===== src/rtl/watchdog_pkg.sv =====
// Shared types and constants for the eig_core result framer.
package watchdog_pkg;

    localparam logic [7:0]  SYNC_BYTE_DEF = 8'hA5;
    localparam int unsigned FRAME_LEN     = 11;

    typedef enum logic [2:0] {
        IDLE,
        SYNC,
        HDR,
        DATA,
        CSUM
    } frame_state_e;

    typedef struct packed {
        logic [2:0]  regime;
        logic [31:0] kappa;
        logic [31:0] inv_kappa;
    } result_t;

    // Payload byte idx (0..7): kappa bytes 3..0 followed by inv_kappa bytes 3..0.
    function automatic logic [7:0] result_byte(input result_t r, input logic [2:0] idx);
        logic [63:0] words;
        words = {r.kappa, r.inv_kappa};
        return words[8*(7 - int'(idx)) +: 8];
    endfunction

endpackage


===== src/rtl/result_framer_if.sv =====
// Result input, byte stream output and status signals of the result framer.
interface result_framer_if;

    logic        res_valid;
    logic [2:0]  regime;
    logic [31:0] kappa;
    logic [31:0] inv_kappa;
    logic        tx_ready;
    logic        clr_ovf;
    logic [7:0]  tx_data;
    logic        tx_valid;
    logic        busy;
    logic        overflow;

    modport master (
        output res_valid, regime, kappa, inv_kappa, tx_ready, clr_ovf,
        input  tx_data, tx_valid, busy, overflow
    );

    modport slave (
        input  res_valid, regime, kappa, inv_kappa, tx_ready, clr_ovf,
        output tx_data, tx_valid, busy, overflow
    );

endinterface


===== src/rtl/result_framer_slot.sv =====
// Single-entry holding register for a result waiting behind the frame in flight.
module result_slot
    import watchdog_pkg::*;
(
    input  logic    clk,
    input  logic    rst_n,
    input  logic    load,
    input  logic    drain,
    input  result_t load_data,
    output logic    valid,
    output result_t data
);

    logic    valid_q, valid_d;
    result_t data_q, data_d;

    // Load overrides drain so a same-cycle drain+load leaves the slot full with the new entry.
    always_comb begin
        valid_d = valid_q;
        data_d  = data_q;
        if (load) begin
            valid_d = 1'b1;
            data_d  = load_data;
        end else if (drain) begin
            valid_d = 1'b0;
        end
    end

    // Slot registers.
    always_ff @(posedge clk or negedge rst_n) begin
        if (!rst_n) begin
            valid_q <= 1'b0;
            data_q  <= '0;
        end else begin
            valid_q <= valid_d;
            data_q  <= data_d;
        end
    end

    assign valid = valid_q;
    assign data  = data_q;

endmodule


===== src/rtl/result_framer.sv =====
// Serialises eig_core results into 11-byte frames on a valid/ready byte stream.
module result_framer
    import watchdog_pkg::*;
#(
    parameter logic [7:0] SYNC_BYTE = SYNC_BYTE_DEF
) (
    input  logic           clk,
    input  logic           rst_n,
    result_framer_if.slave bus
);

    localparam int unsigned DATA_LEN = FRAME_LEN - 3;
    localparam logic [2:0]  LAST_IDX = 3'(DATA_LEN - 1);

    frame_state_e state_q, state_d;
    logic [2:0]   idx_q, idx_d;
    result_t      active_q, active_d;
    logic [4:0]   hdr_seq_q, hdr_seq_d;
    logic [4:0]   seq_q, seq_d;
    logic [7:0]   last_q, last_d;
    logic         overflow_q, overflow_d;
    logic         first_q, first_d;
    logic         rv_q, rv_d;

    result_t      in_res;
    result_t      slot_data;
    result_t      start_res;
    logic         slot_valid, slot_load, slot_drain;
    logic         accept, xfer, start, start_from_input, drop;
    logic [7:0]   hdr_byte, csum_byte, cur_byte;

    assign in_res = '{bus.regime, bus.kappa, bus.inv_kappa};

    // A res_valid that was already high during reset is not a new pulse on the first cycle out.
    assign accept = bus.res_valid && !(first_q && rv_q);
    assign xfer   = (state_q != IDLE) && bus.tx_ready;

    result_slot u_slot (
        .clk       (clk),
        .rst_n     (rst_n),
        .load      (slot_load),
        .drain     (slot_drain),
        .load_data (in_res),
        .valid     (slot_valid),
        .data      (slot_data)
    );

    // Byte presented for the current state; IDLE re-presents the last byte.
    always_comb begin
        hdr_byte  = {hdr_seq_q, active_q.regime};
        csum_byte = hdr_byte;
        for (int unsigned i = 0; i < DATA_LEN; i++) begin
            csum_byte = csum_byte ^ result_byte(active_q, 3'(i));
        end
        cur_byte = last_q;
        case (state_q)
            SYNC:    cur_byte = SYNC_BYTE;
            HDR:     cur_byte = hdr_byte;
            DATA:    cur_byte = result_byte(active_q, idx_q);
            CSUM:    cur_byte = csum_byte;
            default: cur_byte = last_q;
        endcase
    end

    // Next-state, frame start, pending-slot and overflow control.
    always_comb begin
        state_d          = state_q;
        idx_d            = idx_q;
        active_d         = active_q;
        hdr_seq_d        = hdr_seq_q;
        seq_d            = seq_q;
        last_d           = cur_byte;
        overflow_d       = overflow_q;
        first_d          = 1'b0;
        rv_d             = bus.res_valid;
        slot_load        = 1'b0;
        slot_drain       = 1'b0;
        start            = 1'b0;
        start_from_input = 1'b0;
        start_res        = in_res;
        drop             = 1'b0;

        case (state_q)
            IDLE: begin
                if (accept) begin
                    start            = 1'b1;
                    start_from_input = 1'b1;
                end
            end
            SYNC: begin
                if (xfer) state_d = HDR;
            end
            HDR: begin
                if (xfer) begin
                    state_d = DATA;
                    idx_d   = '0;
                end
            end
            DATA: begin
                if (xfer) begin
                    if (idx_q == LAST_IDX) state_d = CSUM;
                    else                   idx_d   = idx_q + 3'd1;
                end
            end
            CSUM: begin
                if (xfer) begin
                    // Pending result goes first; a result arriving now with the slot empty starts directly.
                    if (slot_valid) begin
                        start      = 1'b1;
                        start_res  = slot_data;
                        slot_drain = 1'b1;
                    end else if (accept) begin
                        start            = 1'b1;
                        start_from_input = 1'b1;
                    end else begin
                        state_d = IDLE;
                    end
                end
            end
            default: state_d = IDLE;
        endcase

        if (start) begin
            state_d   = SYNC;
            active_d  = start_res;
            hdr_seq_d = seq_q;
            seq_d     = seq_q + 5'd1;
        end

        if (accept && !start_from_input) begin
            if (!slot_valid || slot_drain) slot_load = 1'b1;
            else                           drop      = 1'b1;
        end

        if (bus.clr_ovf) overflow_d = 1'b0;
        if (drop)        overflow_d = 1'b1;
    end

    // Frame state registers.
    always_ff @(posedge clk or negedge rst_n) begin
        if (!rst_n) begin
            state_q    <= IDLE;
            idx_q      <= '0;
            active_q   <= '0;
            hdr_seq_q  <= '0;
            seq_q      <= '0;
            last_q     <= '0;
            overflow_q <= 1'b0;
            first_q    <= 1'b1;
        end else begin
            state_q    <= state_d;
            idx_q      <= idx_d;
            active_q   <= active_d;
            hdr_seq_q  <= hdr_seq_d;
            seq_q      <= seq_d;
            last_q     <= last_d;
            overflow_q <= overflow_d;
            first_q    <= first_d;
        end
    end

    // res_valid history keeps sampling through reset so a held pulse can be recognised afterwards.
    always_ff @(posedge clk) begin
        rv_q <= rv_d;
    end

    assign bus.tx_data  = cur_byte;
    assign bus.tx_valid = (state_q != IDLE);
    assign bus.busy     = (state_q != IDLE) || slot_valid;
    assign bus.overflow = overflow_q;

endmodule


===== src/flat_wrapper.sv =====
// flat-port wrapper written by rule: the top's interface ports become plain ports
module result_framer_flat import watchdog_pkg::*;
#(
    parameter logic [7:0] SYNC_BYTE = SYNC_BYTE_DEF
)
  (clk, rst_n, bus_res_valid, bus_regime, bus_kappa, bus_inv_kappa, bus_tx_ready, bus_clr_ovf, bus_tx_data, bus_tx_valid, bus_busy, bus_overflow);
  result_framer_if bus_i ();
  input  logic clk;
  input  logic rst_n;
  input wire logic [$bits(bus_i.res_valid)-1:0] bus_res_valid;
  input wire logic [$bits(bus_i.regime)-1:0] bus_regime;
  input wire logic [$bits(bus_i.kappa)-1:0] bus_kappa;
  input wire logic [$bits(bus_i.inv_kappa)-1:0] bus_inv_kappa;
  input wire logic [$bits(bus_i.tx_ready)-1:0] bus_tx_ready;
  input wire logic [$bits(bus_i.clr_ovf)-1:0] bus_clr_ovf;
  output wire logic [$bits(bus_i.tx_data)-1:0] bus_tx_data;
  output wire logic [$bits(bus_i.tx_valid)-1:0] bus_tx_valid;
  output wire logic [$bits(bus_i.busy)-1:0] bus_busy;
  output wire logic [$bits(bus_i.overflow)-1:0] bus_overflow;
  assign bus_i.res_valid = bus_res_valid;
  assign bus_i.regime = bus_regime;
  assign bus_i.kappa = bus_kappa;
  assign bus_i.inv_kappa = bus_inv_kappa;
  assign bus_i.tx_ready = bus_tx_ready;
  assign bus_i.clr_ovf = bus_clr_ovf;
  assign bus_tx_data = bus_i.tx_data;
  assign bus_tx_valid = bus_i.tx_valid;
  assign bus_busy = bus_i.busy;
  assign bus_overflow = bus_i.overflow;
  result_framer #(.SYNC_BYTE(SYNC_BYTE)) u_core (.clk(clk), .rst_n(rst_n), .bus(bus_i));
endmodule

===== config.mk =====
export PLATFORM = asap7
export DESIGN_NAME = result_framer_flat
export DESIGN_NICKNAME = d
export VERILOG_FILES = /design/src/rtl/watchdog_pkg.sv /design/src/rtl/result_framer_if.sv /design/src/rtl/result_framer_slot.sv /design/src/rtl/result_framer.sv /design/src/flat_wrapper.sv
export SDC_FILE = /design/constraint.sdc
export NUM_CORES = 1
export LEC_CHECK = 0
export BUFFER_PORTS_ARGS = -buffer_cell BUFx4_ASAP7_75t_R
export CORE_MARGIN = 1.5
export CORE_UTILIZATION = 61
export CORNER = WC
export DETAILED_ROUTE_END_ITERATION = 10
export PLACE_DENSITY = 0.83
export SETUP_SLACK_MARGIN = 15.0
export SYNTH_ARGS = -nofsm -noshare
export SYNTH_HDL_FRONTEND = slang
export SYNTH_SLANG_ARGS = --single-unit

===== constraint.sdc =====
# times in ps, capacitances in fF
create_clock -name clk -period 510 [get_ports clk]
set_input_delay 102 -clock clk [delete_from_list [all_inputs] [get_ports clk]]
set_output_delay 102 -clock clk [all_outputs]
set_load 2 [all_outputs]

# Word-level counts from Yosys, hierarchy flattened
# Index checks and enable logic that the tools add are counted.
[word_totals]
reg_bits = 162
word_cells = 94
out_inout_bits = 11
inputBits = 72
[classes]
eq_ne = 16
n_reduce_logical = 16
bitwise = 8
muxes = 35
n_shift = 1
add_sub_neg = 3
[ops]
columns = ["op", "count"]
rows = [
  ["$mux W67", 3],
  ["$shiftx A64 B32 Y8", 1],
  ["$xor A8 B8 Y8", 8],
  ["$mux W3", 11],
  ["$pmux W8 S4", 1],
  ["$mux W1", 16],
  ["$ne A3 B1 Y1 const B", 5],
  ["$pmux W3 S5", 1],
  ["$reduce_and A8 Y1", 1],
  ["$eq A3 B2 Y1 const B", 2],
  ["$eq A3 B3 Y1 const B", 2],
  ["$ne A2 B1 Y1 const B", 3],
  ["$pmux W3 S2", 1],
  ["$reduce_bool A2 Y1", 3],
  ["$add A5 B1 Y5 const B", 1],
  ["$logic_and A1 B1 Y1", 4],
  ["$pmux W1 S2", 2],
  ["$reduce_and A4 Y1", 1],
  ["$sub A3 B3 Y4 const A", 1],
  ["$add A3 B1 Y3 const B", 1],
  ["$eq A3 B1 Y1 const B", 1],
  ["$logic_not A1 Y1", 3],
  ["$logic_not A3 Y1", 1],
  ["$ne A3 B2 Y1 const B", 1],
  ["other kinds (4)", 5],
]

# Longest topological paths before layout
# Gate-level depths: netlist of run 1.
[depth]
word_depth = 11
mapped_depth = 9
depth_no_buf = 5

# Cells and area by module
# A second synthesis of run 1 with hierarchy kept.
[unflattened]
cells_unflattened = 980
hier_area_um2 = 138.160
[modules_own_cells]
columns = ["mod", "area_each_um2", "n_inst", "seq_area_each_um2", "cells_per_inst"]
rows = [
  ["result_framer", 94.945, 1, 35.546, 693],
  ["result_slot", 43.215, 1, 25.777, 287],
]

# Worst setup path after synthesis of run 1
# OpenSTA, ideal clock, no wires.
[synth_path]
path_type = "register to output"
from = "register u_core.idx_q[0]"
to = "output bus_tx_data[3]"
n_path_buf = 3
required_time_ps = 408.0
slack_ps = 9.1
arrival_time_ps = 398.9
path_stages_with_launch = 8
cell_sequence = "DFFASRHQNx1 BUFx2 BUFx2 BUFx2 OA211x2 OR3x1 AO31x2 AO21x1"
[synth_via]
elab_chain_cells = 3
[synth_rtl]
columns = ["item", "line", "source"]
rows = [
  ["start: declaration", "result_framer.sv:16", "logic [2:0] idx_q, idx_d;"],
  ["start signal: assignment", "result_framer.sv:152", "idx_q <= idx_d;"],
  ["$sub A3 B3 Y4", "watchdog_pkg.sv:25", "return words[8*(7 - int'(idx)) +: 8];"],
  ["$shiftx A64 B32 Y8", "watchdog_pkg.sv:25", ""],
  ["$pmux W8 S4", "result_framer.sv:56", "case (state_q)"],
  ["end: declaration", "flat_wrapper.sv:16", "output wire logic [$bits(bus_i.tx_data)-1:0] bus_tx_data;"],
]
# Every way passes these cells.

# Worst setup path in the final report of run 1
[layout_path]
from = "register u_core.idx_q[0]"
to = "output bus_tx_data[1]"
# Same word-level chain as after synthesis.

==> out/results.env, run 1 <==
OUTCOME='complete, but fails checks'
FAILED_CHECKS='negative setup slack'
ANTENNADIODECOUNT=0
FINALNETCOUNT=1229
VDD.IR_DROP.WORST_V=0.00516
SYN-MEAN-INSTANCE-AREA_UM2=0.154
POST-PLACE-WS_PS=-26.6
SETUP_SLACK_PS=-154
TIMING.MAX_SLEW.REL_SLACK=0.269
WORST_EP_ARRIVAL_TIME_PS=562
CTS_ROOT_BUFFER='BUFx4'
TIMING.FINAL.MAX_SLEW_VIOLATIONS=0
DRTPASS1ITERATIONS=4
CLOCK_SKEW_PS=11.0
SYNTH_TOP_AREA_FRAC=0.463
DETAIL_ROUTE.DRC_VIOLATIONS=0
FRACTION_OF_FINAL_LAYOUT_CELLS_WITH_DRIVE_STRENGTH_GREATER_THAN_1=0.417
END_KIND='output pin'
CELLS_ON_WORST_REG2REG_PATH=7
TRITONCTS_CLOCK_TREE='built'
POSTSYNTHCELLCOUNT=854
SYNTH_SEQ_CELLS=162
STARTPOINT_TYPE='register'
YOSYS_MOST_USED_DFF='DFFASRHQNx1'
ACHIEVABLE-FREQUENCY_GHz=1.51
ROUTABILITYCONGESTION=0.602
FINAL.FILL_COUNT=970
CLK_LATENCY_PS=130
DRT-WIRELENGTH-PER-CELL_UM=2.20
TIMING.FINAL.HOLD_VIOLATIONS=0
WORST_HOLD_SLACK_PS=9.75
MAX_CAP_VIOLATIONS=0
YOSYS_WARNINGS=1
GRT_START_MAX_NET_PINS=79
FP.COREAREA_UM2=214
FLOORPLAN.INITIALDENSITY=0.616
DPL.HPWL_UM=2010
SYNTH.TOP_CELLS.BY_AREA='DFFASRHQNx1 (46%), NAND2x1 (11%), OA211x2 (8.8%)'
CLOCK_TREE.HTREE_LEVEL_COUNT=4
IOPINCOUNT=83
CRITPATHKIND='register to output pin'
SYNTHARSTFLOPSHARE=0.994
CTS_INSERTED_BUFFERS=17
WORST-SLEW-PIN-TRANSITION_PS=234
YOSYSUNIQUECELLTYPES=30
CTS_MAX_PATH_BUFFERS=2
CLOCK_SINK_COUNT=162
ANT_NETS=0
NUMBER_OF_STANDARD_CELL_ROWS_IN_THE_FLOORPLAN=54
FP.DIEAREA_UM2=313
MAPPED_AREA_UM2=132
GRT_PASS1_VIAS=8374
RSZ0062_AT_GRT='true'
IO_BUFFER_COUNT=82
GROUTE.USAGE.OVERALL=0.107
FIRST_PASS_GRT_WIRE_LENGTH_UM=4400
SHORTEST_CLOCK_PERIOD_THE_WORST_PATH_ALLOWS_AFTER_LAYOUT_PS=664
FINALCRITPERIODSHARE=1.30
PATH_CLK_SLEW_PS=27
DIE_H_UM=17.7
GLOBAL_ROUTE_TOTAL_OVERFLOW=0
DR.FIRST_ITER.DRC_COUNT=224
SYNTH.MOST_COMMON_CELL='NAND2x1'
AREAGROWTHSYNTHTOFINISH_PCT=23.8
VIAS_PER_CELL=7.35
SYNTH_COMMONEST_CELLS='NAND2x1 (172), DFFASRHQNx1 (161), OA211x2 (100)'
SETUP_VIOLS_FINAL=8
POWER.DENSITY_CELL_AREA_nW_PER_UM2=10800
WORST_EP_REQUIRED_TIME_PS=408
SYNTH.YOSYS.SEQ_AREA_SHARE=0.465
DIE_WIDTH_UM=17.7
ROUTE.VIAS.TOTAL=9393
CP_MAX_FO=7
SYNTH_AREA_LEADER_CELL='DFFASRHQNx1'
LEAKAGEPOWER_nW=1730
MIN_PATH_TYPE='input pin to async pin'
DRT_WL_TOTAL_UM=2810
cell families (layout without fill, tap and decap cells):
logic type,Yosys count,count (layout),synth area share
compound gates,290,290,0.251
xor+xnor,68,68,0.0827
buf+inv,113,269,0.0543
flops,162,162,0.465
other cells,2,162,0.000663
simple gates,219,219,0.146
through the flow:
step	power (mW)	util	std cells	TNS, ps	area [um2]
global route	1.81	0.762	1278	-1298	163
global placement	1.40	0.715	1221	-107	153
finish	1.77	0.762	1278	-1192	163
detailed placement	1.41	0.715	1221	-149	153
CTS	1.74	0.758	1272	-1142	162
floorplan	1.25	-	1014	0	139
power breakdown:
group / switching (mW) / leakage [nW] / internal, mW
clock network: 0.122 / 102 / 0.140
registers: 0.112 / 458 / 0.463
logic: 0.348 / 1170 / 0.581
placed cells by master, fill, tap and decap left out, types with 11 or more instances in the layout:
cell type and count:
BUFx3 16, OA211x2 100, OAI21x1 14, TIEHIx1 161
AOI21x1 73, NAND2x1 169, XNOR2x2 65, DFFASRHQNx1 161
BUFx6f 35, OA21x2 69, AO21x1 15, INVx1 46
BUFx2 56, AND2x2 11, BUFx4 74, BUFx10 19
OR3x1 21
sequential cells by signal, summed over array words and instances, names as in the netlist:
register and count:
u_core.state_q 3, u_core.hdr_seq_q 5, u_core.first_q 1, u_core.last_q 8, u_core.idx_q 3, u_core.seq_q 5
u_core.bus.overflow 1, u_core.active_q 67, u_core.u_slot.data 67, u_core.u_slot.valid 1, u_core.rv_q 1
cell type report:
| type | instances | area, um2 | area share |
|---|---|---|---|
| Clock inverter | 10 | 1.74 | 0.0106 |
| Clock buffer | 22 | 4.10 | 0.0251 |
| Timing Repair Buffer | 190 | 20.3 | 0.124 |
| Tie cell | 162 | 7.09 | 0.0434 |
| Tap cell | 108 | 3.15 | 0.0193 |
| Sequential cell | 162 | 61.3 | 0.376 |
| Inverter | 47 | 2.07 | 0.0127 |
| Multi-Input combinational cell | 577 | 63.5 | 0.389 |
final timing paths:
path / start / end / slack, ps
hold / removal: rst_n / u_core.u_slot.data[12] / 10
min in group clk: bus_clr_ovf / u_core.bus.overflow / 15
max in group asynchronous: rst_n / u_core.active_q[39] / 307
hold reg to reg: u_core.active_q[53] / u_core.active_q[53] / 83
setup reg to reg: u_core.state_q[2] / u_core.u_slot.data[40] / 21
setup / recovery: u_core.idx_q[0] / bus_tx_data[1] / -154
critical path, stage by stage (launching register included):
cell and delay (ps):
DFFASRHQNx1 104, BUFx6f 47, BUFx12f 33, BUFx12f 26, NAND2x2 11, OA211x2 55
OR3x1 48, AO31x2 32, AO21x1 45, BUFx6f 34
what timing repair did:
item                       CTS  global route
hold buffers                 3             0
resized for setup           41            10
setup endpoints to repair   28           104
hold endpoints to repair     5             0
cloned                       4             1
pin swaps                   11             8
setup buffers               12             5
routing by layer:
| metal | wire, um | track usage | part of all wire |
|---|---|---|---|
| M7 | 0 | 0 | 0 |
| M6 | 0 | 0 | 0 |
| M5 | 74 | 0.0253 | 0.026 |
| M4 | 327 | 0.0267 | 0.12 |
| M3 | 1410 | 0.214 | 0.50 |
| M2 | 1000 | 0.257 | 0.36 |
Note: power is estimated with default switching activity, not from simulation.
==> run 2, diff against run 1 <==
CORE_UTILIZATION = 65   (was 61)
PLACE_DENSITY = 0.87   (was 0.83)
clock period = 780 ps   (was 510 ps; I/O delays follow)
==> run 2 against run 1 <==
Against the previous run:
- the run now ends clean
- flip-flop and latch count is the same
- sequential power shrank 33%
- core utilization grew 0.79 points
- total power shrank 39%
- critical path type unchanged
==> out/results.env, run 2 (synthesis gave the netlist of run 1 again) <==
OUTCOME='complete, no violations'
DRT-WIRELENGTH-PER-CELL_UM=2.20  # -0.22%
DRT_WL_TOTAL_UM=2620  # -6.9%
LEAKAGEPOWER_nW=1520  # -12%
FINALCRITPERIODSHARE=0.947
GROUTE.USAGE.OVERALL=0.106  # -0.000334
ANTENNADIODECOUNT=0  # unchanged
IOPINCOUNT=83  # unchanged
CLK_LATENCY_PS=130  # about the same
FP.COREAREA_UM2=199  # -6.9%
NUMBER_OF_STANDARD_CELL_ROWS_IN_THE_FLOORPLAN=52  # -3.7%
TIMING.FINAL.MAX_SLEW_VIOLATIONS=0  # unchanged
FLOORPLAN.INITIALDENSITY=0.661  # +0.0456
CTS_ROOT_BUFFER='BUFx4'
GRT_START_MAX_NET_PINS=92  # +16%
IO_BUFFER_COUNT=82  # unchanged
TRITONCTS_CLOCK_TREE='built'
WORST-SLEW-PIN-TRANSITION_PS=254  # +19.5 ps
FIN_SETUP_TNS_PS=0  # +1192 ps
CTS_MAX_PATH_BUFFERS=2  # unchanged
CLOCK_SKEW_PS=13.1  # +2.11 ps
FINALCOREUTILIZATION=0.770  # +0.00792
DR.FIRST_ITER.DRC_COUNT=316  # +41%
FP.DIEAREA_UM2=297  # -5.1%
DRTPASS1ITERATIONS=4  # unchanged
RSZ0062_AT_GRT='false'
CRITPATHKIND='register to output pin'
FINAL_CELL_COUNT_WITHOUT_FILLERS=1192  # -6.7%
ACHIEVABLE-FREQUENCY_GHz=1.35
LAYOUT_COMMONEST_CELL='NAND2x1'
VDD.IR_DROP.WORST_V=0.00320  # -38%
AREAGROWTHSYNTHTOFINISH_PCT=16.4
POST-PLACE-WS_PS=125  # +152 ps
SHORTEST_CLOCK_PERIOD_THE_WORST_PATH_ALLOWS_AFTER_LAYOUT_PS=739
WORST_EP_REQUIRED_TIME_PS=624  # +216 ps
GRT_PASS1_VIAS=7808  # -6.8%
SETUP_SLACK_PS=41.4  # +195 ps
PATH_CLK_SLEW_PS=25  # -2 ps
CELLS_ON_WORST_REG2REG_PATH=6  # -1
TIMING.MAX_SLEW.REL_SLACK=0.208  # -0.0609
ROUTABILITYCONGESTION=0.587  # -2.6%
CLOCK_SINK_COUNT=162  # unchanged
VIAS_PER_CELL=7.54  # +2.6%
CP_MAX_FO=9  # +2
STARTPOINT_TYPE='register'
LAYOUT_COMMON_CELLS='NAND2x1 (172), DFFASRHQNx1 (161), TIEHIx1 (161)'
FINALNETCOUNT=1147  # -6.7%
DIE_WIDTH_UM=17.2  # -2.6%
SETUP_VIOLS_FINAL=0  # -8
HOLD_FIX_BUFFERS_AT_CTS=0  # -3
WORST_EP_ARRIVAL_TIME_PS=583  # +21 ps
HOLD-PATH-CELL-COUNT=1
ANT_NETS=0  # unchanged
FRACTION_OF_FINAL_LAYOUT_CELLS_WITH_DRIVE_STRENGTH_GREATER_THAN_1=0.369  # -0.0476
TIMING.FINAL.HOLD_VIOLATIONS=0  # unchanged
POWER.DENSITY_CELL_AREA_nW_PER_UM2=7000  # -35%
MIN_PATH_TYPE='input pin to register'
DIE_H_UM=17.2  # -2.6%
ROUTE.VIAS.TOTAL=8988  # -4.3%
END_KIND='output pin'
CLOCK_TREE.HTREE_LEVEL_COUNT=4  # unchanged
FIRST_PASS_GRT_WIRE_LENGTH_UM=4110  # -6.5%
FINAL.FILL_COUNT=902  # -7.0%
GLOBAL_ROUTE_TOTAL_OVERFLOW=0  # unchanged
DETAIL_ROUTE.DRC_VIOLATIONS=0  # unchanged
MAX_CAP_VIOLATIONS=0  # unchanged
DP_CELLS=1153  # -5.6%
DPL.HPWL_UM=1910  # -4.7%
CTS_INSERTED_BUFFERS=17  # unchanged
[run 2: changes by cell type in the layout (fill, tap and decap cells not counted), sizes merged]
cell / previous run / this run
BUF: 212 / 129
INV: 54 / 56
CKINVDC: 3 / 2
[run 2: path summary, 6_finish.rpt]
path	start	to	slack, ps
min in group asynchronous	rst_n	u_core.u_slot.data[13]	53
worst max register to register	u_core.state_q[2]	u_core.active_q[0]	179
worst min-delay path	bus_res_valid	u_core.rv_q	41
worst max-delay path	u_core.state_q[0]	bus_tx_data[2]	41
max in group asynchronous	rst_n	u_core.active_q[33]	516
worst min register to register	u_core.bus.overflow	u_core.bus.overflow	82
[run 2: area by class of cell]
cell class                      instances  area [um2]  area share
Sequential cell                       162        61.3       0.399
Inverter                               47        2.07      0.0135
Tie cell                              162        7.09      0.0461
Timing Repair Buffer                  108        11.3      0.0733
Clock inverter                         11        1.57      0.0103
Tap cell                              104        3.03      0.0197
Multi-Input combinational cell        577        63.3       0.412
Clock buffer                           21        3.89      0.0254
[run 2: what timing repair did]
action / in CTS / in global routing
resized for setup: 0 / 1
endpoints found under the setup margin: 8 / 7
setup buffers: 3 / 4
cloned: 0 / 0
pin swaps: 0 / 0
[run 2: layer usage]
metal,vias up,track usage,wire (um)
M2,4992,0.261,901
M5,2,0.0220,70
M6,0,0,0
M7,-,0,0
M1,3192,-,-
M3,720,0.208,1310
M4,82,0.0307,334
[run 2: power by group]
group          internal (mW)  switching, mW
clock                 0.0876         0.0784
combinational          0.328          0.193
sequential             0.303         0.0839
[run 2: critical path, cell delays in order, from the launching register on]
cell	delay, ps
DFFASRHQNx1	138
INVx2	63
AND3x1	101
AO33x2	72
AO21x1	32
BUFx4	42
[run 2: through the flow]
step	hold slack [ps]	area [um2]	total power [mW]
global placement	81.7	147	0.895
CTS	42.7	153	1.07
floorplan	79.1	139	0.817
detailed placement	83.2	147	0.902
global route	34.0	154	1.11
finish	40.8	154	1.08
